==> src/rtl/traffic_sched.sv <==
// Four-lane traffic light scheduler: round-robin grants with min/max green,
// yellow and all-red clearance. Define TRAFFIC_SCHED_EMERG_EN for emergency preemption.
module traffic_sched #(
  parameter int unsigned GREEN_MIN = 4,
  parameter int unsigned GREEN_MAX = 10,
  parameter int unsigned YEL_T     = 2,
  parameter int unsigned ALLRED_T  = 1
) (
  input  logic       clk,
  input  logic       rst,
  input  logic [3:0] req,
`ifdef TRAFFIC_SCHED_EMERG_EN
  input  logic       emg_req,
  input  logic [1:0] emg_lane,
`endif
  output logic [3:0] red,
  output logic [3:0] yel,
  output logic [3:0] gre,
  output logic [1:0] cur_lane,
  output logic [1:0] phase
);

  typedef enum logic [1:0] {
    ALLRED = 2'b00,
    GREEN  = 2'b01,
    YELLOW = 2'b10
  } state_e;

  localparam logic [7:0] GMinT = 8'(GREEN_MIN - 1);
  localparam logic [7:0] GMaxT = 8'(GREEN_MAX - 1);
  localparam logic [7:0] YelT  = 8'(YEL_T - 1);
  localparam logic [7:0] ArT   = 8'(ALLRED_T - 1);

  state_e     state_q, state_d;
  logic [7:0] timer_q, timer_d;
  logic [3:0] pend_q, pend_d;
  logic [1:0] rr_q, rr_d;
  logic [1:0] lane_q, lane_d;
  logic       emg_q, emg_d;
  logic [3:0] red_q, red_d;
  logic [3:0] yel_q, yel_d;
  logic [3:0] gre_q, gre_d;

  logic [3:0] demand;
  logic [3:0] other;
  logic [3:0] clr;
  logic [3:0] mask;
  logic [1:0] idx;
  logic [1:0] pick;
  logic       found;
  logic       emg_act;
  logic [1:0] emg_ln;

`ifdef TRAFFIC_SCHED_EMERG_EN
  assign emg_act = emg_req;
  assign emg_ln  = emg_lane;
`else
  assign emg_act = 1'b0;
  assign emg_ln  = 2'd0;
`endif

  always_comb begin
    demand = pend_q | req;
    other  = demand & ~(4'b0001 << lane_q);
    found  = 1'b0;
    pick   = rr_q;
    idx    = rr_q;
    for (int k = 0; k < 4; k++) begin
      idx = rr_q + 2'(k);
      if (!found && demand[idx]) begin
        found = 1'b1;
        pick  = idx;
      end
    end
  end

  always_comb begin
    state_d = state_q;
    lane_d  = lane_q;
    rr_d    = rr_q;
    emg_d   = emg_q;
    unique case (state_q)
      ALLRED: begin
        if (timer_q >= ArT) begin
          if (emg_act) begin
            state_d = GREEN;
            lane_d  = emg_ln;
            emg_d   = 1'b1;
          end else if (found) begin
            state_d = GREEN;
            lane_d  = pick;
            emg_d   = 1'b0;
          end
        end
      end
      GREEN: begin
        if (emg_act) begin
          if (emg_ln != lane_q) state_d = YELLOW;
        end else if ((timer_q >= GMinT || timer_q >= GMaxT) && |other) begin
          state_d = YELLOW;
        end
      end
      YELLOW: begin
        if (timer_q >= YelT) begin
          state_d = ALLRED;
          // emergency grants must not disturb the round-robin order
          if (!emg_q) rr_d = lane_q + 2'd1;
        end
      end
      default: state_d = ALLRED;
    endcase
  end

  always_comb begin
    clr = 4'b0000;
    if (state_d == GREEN && state_q != GREEN) clr = 4'b0001 << lane_d;
    pend_d = (pend_q | req) & ~clr;
    if (state_d != state_q) timer_d = 8'd0;
    else if (timer_q == 8'hFF) timer_d = timer_q;
    else timer_d = timer_q + 8'd1;
  end

  always_comb begin
    mask  = 4'b0001 << lane_d;
    gre_d = 4'b0000;
    yel_d = 4'b0000;
    if (state_d == GREEN) gre_d = mask;
    if (state_d == YELLOW) yel_d = mask;
    red_d = ~(gre_d | yel_d);
  end

  always_ff @(posedge clk) begin
    if (rst) begin
      state_q <= ALLRED;
      timer_q <= 8'd0;
      pend_q  <= 4'd0;
      rr_q    <= 2'd0;
      lane_q  <= 2'd0;
      emg_q   <= 1'b0;
      red_q   <= 4'hF;
      yel_q   <= 4'h0;
      gre_q   <= 4'h0;
    end else begin
      state_q <= state_d;
      timer_q <= timer_d;
      pend_q  <= pend_d;
      rr_q    <= rr_d;
      lane_q  <= lane_d;
      emg_q   <= emg_d;
      red_q   <= red_d;
      yel_q   <= yel_d;
      gre_q   <= gre_d;
    end
  end

  assign red      = red_q;
  assign yel      = yel_q;
  assign gre      = gre_q;
  assign cur_lane = lane_q;
  assign phase    = state_q;

endmodule

==> config.mk <==
export PLATFORM = asap7
export DESIGN_NAME = traffic_sched
export DESIGN_NICKNAME = d
export VERILOG_FILES = /design/src/rtl/traffic_sched.sv
export SDC_FILE = /design/constraint.sdc
export NUM_CORES = 1
export LEC_CHECK = 0
export ABC_AREA = 1
export BUFFER_PORTS_ARGS = -buffer_cell BUFx2_ASAP7_75t_R
export CAP_MARGIN = 10
export CORE_UTILIZATION = 49
export CORNER = TC
export DETAILED_ROUTE_END_ITERATION = 8
export PLACE_DENSITY = 0.73
export SLEW_MARGIN = 20
export SYNTH_ARGS = -nofsm -noshare
export SYNTH_HDL_FRONTEND = slang
export SYNTH_SLANG_ARGS = --single-unit
==> constraint.sdc <==
# times in ps, capacitances in fF
create_clock -name clk -period 360 [get_ports clk]
set_clock_uncertainty 15 [all_clocks]
set_input_delay 72 -clock clk [delete_from_list [all_inputs] [get_ports clk]]
set_output_delay 72 -clock clk [all_outputs]
set_load 5 [all_outputs]
==> results of run 1 <==
-- worst paths after layout --
kind	slack, ps	start	depth (start not counted)	endpoint
worst min-delay path	32	rst	2	cur_lane[0]
worst max register to register	-9	rr_q[0]	13	gre[3]
worst max-delay path	-9	rr_q[0]	13	gre[3]
worst min register to register	56	timer_q[7]	2	timer_q[7]
-- layer usage --
layer	share of wire (%)	vias up	routed length [um]
M1	-	839	-
M2	39	1033	179
M3	52	60	239
M4	6.9	17	32
M5	2.4	0	11
M6	0	0	0
M7	0	-	0
-- worst max-delay path, delay by kind of cell (launching register included) --
family	cells	cell delay [ps]
buffers and inverters	4	98
AO/OA/AOI/OAI	4	93
AND/OR/NAND/NOR	5	80
flip-flops	1	68
-- cell families after synthesis --
kind of cell           synth area share, %
AO/OA/AOI/OAI                         27.2
XOR/XNOR                              4.16
buffers and inverters                 11.3
AND/OR/NAND/NOR                       25.3
flip-flops                            32.0
-- synthesized netlist by cell type, drive strengths merged --
| cell | number | area share (%) |
|---|---|---|
| AOI22 | 4 | 2.1 |
| NOR2 | 27 | 9.3 |
| INV | 41 | 6.9 |
| AND4 | 1 | 0.37 |
| AND3 | 10 | 3.2 |
| BUF | 6 | 2.8 |
| AND2 | 10 | 3.2 |
| NAND2 | 16 | 5.3 |
| OAI21 | 23 | 9.8 |
| AOI21 | 25 | 11 |
| OA21 | 3 | 1.1 |
| OA211 | 2 | 0.85 |
| OR3 | 2 | 0.64 |
| XNOR2 | 2 | 1.2 |
| NAND3 | 3 | 1.8 |
| CKINVDC | 1 | 1.6 |
| AO21 | 8 | 2.6 |
| DFFHQN | 30 | 32 |
| XOR2 | 5 | 2.9 |
| NOR3 | 2 | 1.2 |
| OR4 | 1 | 0.37 |
-- through the flow --
| stage | total power [W] | cells | worst slack [ps] |
|---|---|---|---|
| floorplan | 0.000165 | 222 | -12.1 |
| global placement | 0.000184 | 325 | -21.2 |
| detailed placement | 0.000185 | 325 | -21.9 |
| CTS | 0.000281 | 339 | -8.91 |
| global route | 0.000290 | 343 | -19.7 |
| finish | 0.000283 | 343 | -8.63 |
-- sequential cells by signal, summed over array words and instances (netlist names) --
register,cells
gre,4
yel,4
phase,2
red,4
pend_q,4
cur_lane,2
rr_q,2
timer_q,8
-- area by class of cell --
| class | instances | area (sq um) | area share [%] |
|---|---|---|---|
| Timing Repair Buffer | 65 | 5.82 | 16.5 |
| Multi-Input combinational cell | 144 | 15.7 | 44.4 |
| Clock buffer | 8 | 1.12 | 3.18 |
| Sequential cell | 30 | 8.75 | 24.8 |
| Tap cell | 54 | 1.57 | 4.46 |
| Inverter | 42 | 2.35 | 6.65 |
-- power breakdown --
| group | switching [W] | internal [W] | leakage (nW) |
|---|---|---|---|
| Clock | 0.0000357 | 0.0000582 | 1.50 |
| Combinational | 0.0000460 | 0.0000344 | 25.4 |
| Sequential | 0.00000323 | 0.000105 | 6.64 |
-- cells in the final DEF (no fill, tap or decap), types with 5 or more instances in the layout --
cell,count
AND2x2,10
AND3x1,10
AO21x1,8
AOI21x1,25
BUFx2,26
BUFx3,36
BUFx6f,7
DFFHQNx1,30
INVx1,36
NAND2x1,14
NOR2x1,24
OAI21x1,23
XOR2x2,5
-- repair_timing --
item,in CTS,in global routing
gates resized for setup,4,2
setup endpoints to repair,18,27
cloned,0,0
pin swaps,12,8
setup buffers,6,4
==> results.sh, run 1 <==
export IMPL_start_util_pct=50.7
export IMPL_io_buffer_count=21
export IMPL_gp_congestion=0.538
export IMPL_period_share_pct=102
export IMPL_ys_types=28
export IMPL_chipWidth_um=9.47
export IMPL_dpl_cell_area_sq_um=32.8
export IMPL_die_area_sq_um=89.6
export IMPL_clockBufferDepth=2
export IMPL_grt_overflow_total=0
export IMPL_grt_pass1_wl_um=784
export IMPL_slew_headroom_pct=75.2
export IMPL_holdCritPathClass="in2reg"
export IMPL_drtIter0Drc=40
export IMPL_crit_fanout=5
export IMPL_syn_to_final_growth_pct=29.1
export IMPL_timing_final_crit_period_ps=369
export IMPL_worstSetupStartpointType="flop"
export IMPL_violations="negative setup slack"
export IMPL_m3_usage_pct=14.6
export IMPL_yosysSeqAreaShare_pct=32.0
export IMPL_p_per_area_mw_per_mm2=8020
export IMPL_ctsHtreeMaxLevel=2
export IMPL_setup_viol=16
export IMPL_drc=0
export IMPL_holdBufCountCts=0
export IMPL_final_util_pct=65.4
export IMPL_diodes=0
export IMPL_status="finished, violations left"
export IMPL_core_sq_um=53.9
export IMPL_syn_area_sq_um=27.3
export IMPL_via_per_inst=5.68
export IMPL_p_leak_nw=33.6
export IMPL_layout_setup_ws_ps=-8.63
export IMPL_synthCells=222
export IMPL_ios=22
export IMPL_fillerInstances=304
export IMPL_max_slew_worst_pin_slew_ps=79.5
export IMPL_first_pass_iters=2
export IMPL_drive_above_1_share_pct=36.7
export IMPL_timing_critical_path_cells="BUFx6f, CKINVDCx16, OAI21x1, AOI21x1, NOR2x2, NAND2x2, NOR2x1, AOI21x1, BUFx3, NOR2x2, AOI21x1, BUFx6f, AND3x1"
export IMPL_cts_sinks=30
export IMPL_fin_setup_tns_ps=-71.0
export IMPL_detail_route_antenna_nets=0
export IMPL_yosys_warnings=1
export IMPL_cp_slowest_cell="DFFHQNx1"
export IMPL_crit_type="reg2reg"
export IMPL_rsz0062_at_grt="true"
export IMPL_busiest_layer="M3"
export IMPL_ys_seq_elements=30
export IMPL_hold_ws_ps=31.8
export IMPL_synth_avg_cell_area_sq_um=0.123
export IMPL_timing_fmax_ghz=2.71
export IMPL_worstPathRequired_ps=384
export IMPL_endpoint_kind="flop"
export IMPL_critPathMaxStageDelay_ps=68
export IMPL_use_m2_pct=13.8
export IMPL_clk_pin_slew_ps=30
export IMPL_wirelength_um=462
export IMPL_num_rows=27
export IMPL_cts_root_buf="BUFx2"
export IMPL_cap_viol_max_count=0
export IMPL_ir_worst_vdd_uv=1940
export IMPL_routed_via_count=1949
export IMPL_grt_max_degree=11
export IMPL_final_max_slew_viol_count=0
export IMPL_m4_usage_pct=2.78
export IMPL_cp_arrival_ps=393
export IMPL_dpl_hpwl_um=383
export IMPL_clk_latency_ps=51
export IMPL_nets=294
export IMPL_stdcell_area_sq_um=35.3
export IMPL_cts_tree="built"
export IMPL_grt_use_total_pct=6.82
export IMPL_final_hold_violation_count=0
export IMPL_cp_common_cell="AOI21x1"
export IMPL_grt_pass1_vias=1881
export IMPL_numCtsBuffers=5
export IMPL_synth_fp_nets=228
export IMPL_dieHeight_um=9.47
export IMPL_wl_per_cell_um=1.35
Power figures use the tool's default switching activity.
==> run 2: changes to the inputs <==
--- a/config.mk
+++ b/config.mk
@@ -8,6 +8,7 @@
 export ABC_AREA = 1
 export BUFFER_PORTS_ARGS = -buffer_cell BUFx2_ASAP7_75t_R
 export CAP_MARGIN = 10
+export CORE_ASPECT_RATIO = 0.6
 export CORE_UTILIZATION = 49
 export CORNER = TC
 export DETAILED_ROUTE_END_ITERATION = 8
==> run 2 against run 1 <==
Compared with the run above: the run still ends with negative setup slack unresolved; register-to-register slack improved by 5 ps; first-iteration DRC count decreased by 43%; power increased by 1.8%; critical path depth decreased by 1; hold slack got worse by 4.2 ps; maximum frequency increased by 1.3%; sequential power about the same; global-route usage increased by 0.71 points; core utilization increased by 0.49 points; cell count decreased by 1.2%.
==> results.sh, run 2 (same netlist as run 1, synthesis figures left out) <==
export IMPL_status="finished, violations left"
export IMPL_violations="negative setup slack"
export IMPL_p_clk_share_pct=32.9
export IMPL_dpl_hpwl_um=421
export IMPL_p_leak_nw=35.4
export IMPL_critPathLaunch="rr_q[0]"
export IMPL_grt_max_degree=11
export IMPL_ios=22
export IMPL_setup_viol=6
export IMPL_nets=302
export IMPL_layout_commonest_cell="BUFx3"
export IMPL_combinationalPowerShare_pct=29.3
export IMPL_cts_sinks=30
export IMPL_drtIter0Drc=23
export IMPL_ir_worst_vdd_uv=3590
export IMPL_timing_fmax_ghz=2.75
export IMPL_final_hold_violation_count=0
export IMPL_die_area_sq_um=90.6
export IMPL_seqCellArea_sq_um=8.75
export IMPL_r2r_slack_ps=-4
export IMPL_holdBufCountCts=0
export IMPL_slew_headroom_pct=74.7
export IMPL_holdCritPathClass="in2reg"
export IMPL_reg2reg_from="rr_q[0]"
export IMPL_p_int_w=0.000200
export IMPL_hold_path_startpoint="rst"
export IMPL_stdcell_area_sq_um=35.9
export IMPL_ctsHtreeMaxLevel=2
export IMPL_cap_viol_max_count=0
export IMPL_wl_per_cell_um=1.55
export IMPL_clk_pin_slew_ps=33
export IMPL_layout_setup_ws_ps=-3.73
export IMPL_fin_setup_tns_ps=-14.6
export IMPL_grt_pass1_vias=1913
export IMPL_routed_via_count=2046
export IMPL_dpl_cell_area_sq_um=32.8
export IMPL_p_per_area_mw_per_mm2=8010
export IMPL_cts_root_buf="BUFx2"
export IMPL_io_buffer_count=21
export IMPL_chipWidth_um=11.6
export IMPL_fillerInstances=298
export IMPL_hold_depth=2
export IMPL_multi_input_area_sq_um=16.0
export IMPL_p_sw_share_pct=30.6
export IMPL_drc=0
export IMPL_worstPathRequired_ps=385
export IMPL_first_pass_iters=3
export IMPL_p_sw_w=0.0000880
export IMPL_drive_above_1_share_pct=39.1
export IMPL_clockBufferDepth=2
export IMPL_via_per_inst=6.04
export IMPL_core_sq_um=54.5
export IMPL_numCtsBuffers=5
export IMPL_num_rows=21
export IMPL_wirelength_um=524
export IMPL_seq_power_share_pct=37.8
export IMPL_cts_tree="built"
export IMPL_top_register="timer_q"
export IMPL_diodes=0
export IMPL_r2r_end="yel[2]"
export IMPL_dieHeight_um=7.78
export IMPL_crit_fanout=6
export IMPL_syn_to_final_growth_pct=31.5
export IMPL_max_slew_worst_pin_slew_ps=81.0
export IMPL_rsz0062_at_grt="true"
export IMPL_grt_use_total_pct=7.53
export IMPL_grt_overflow_total=0
export IMPL_min_to="cur_lane[0]"
export IMPL_timing_final_crit_period_ps=364
export IMPL_layout_common_cells="BUFx3, INVx1, DFFHQNx1"
export IMPL_post_place_ws_ps=-34.5
export IMPL_endpoint_kind="flop"
export IMPL_detail_route_antenna_nets=0
export IMPL_grt_pass1_wl_um=877
export IMPL_r2r_cells=12
export IMPL_crit_type="reg2reg"
export IMPL_gp_congestion=0.527
export IMPL_start_util_pct=50.1
export IMPL_clk_latency_ps=52
export IMPL_cp_arrival_ps=388
export IMPL_period_share_pct=101
export IMPL_final_max_slew_viol_count=0
export IMPL_worstSetupStartpointType="flop"
export IMPL_power_w=0.000288
export IMPL_largest_register_ff_count=8
-- run 2: cell types whose count changed in the layout (fill, tap and decap cells not counted), sizes merged --
cell / before / now
BUF: 73 / 81
-- run 2: what timing repair did --
item                                    4_1_cts  5_1_grt
gates resized for setup                       2        6
pin swaps                                    10       13
setup buffers                                 9        4
endpoints found under the setup margin       27       18
-- run 2: stage by stage --
step	utilization [%]	hold WS, ps	std cells
4_1_cts	64.5	28.0	335
2_1_floorplan	-	55.0	222
6_report	65.9	27.6	339
3_5_place_dp	60.1	57.9	318
3_3_place_gp	60.1	58.2	318
5_1_grt	65.9	25.8	339
-- run 2: worst max-delay path by stage --
stage                      to  cells past startpoint  slack, ps
floorplan           pend_q[2]                     13        -12
global placement    pend_q[3]                     13        -31
detailed placement  pend_q[3]                     13        -35
CTS                 pend_q[0]                     12       0.07
global route           gre[2]                     12        -13
finish                 yel[2]                     12         -4
-- run 2: critical path, stage by stage (launching register included) --
cell and delay, ps:
DFFHQNx1 61, BUFx6f 31, CKINVDCx16 12, OAI21x1 16
AOI21x1 20, NOR2x2 16, BUFx3 29, NAND2x2 20
OAI21x1 19, XOR2x2 32, OAI21x1 27, BUFx6f 26
AND3x1 24
-- run 2: area by class of cell --
class / instances / area share (%)
clock buffers: 8 / 3.13
repair buffers: 73 / 18.1
inverters: 42 / 6.49
well taps: 42 / 3.41
multi-input cells: 144 / 44.5
flip-flops and latches: 30 / 24.4
-- run 2: power groups by stage --
stage               registers [W]  clock network (W)  logic [W]
floorplan                0.000114                  0  0.0000505
global placement         0.000113                  0  0.0000713
detailed placement       0.000113                  0  0.0000714
CTS                      0.000109          0.0000947  0.0000796
global route             0.000109          0.0000984  0.0000878
finish                   0.000109          0.0000948  0.0000843
-- run 2: routing by layer --
metal  global-route usage [%]  wire (um)
M6                          0          0
M2                       20.1        244
M7                          0          0
M3                       12.0        206
M4                       3.80         67
M5                       1.02          7
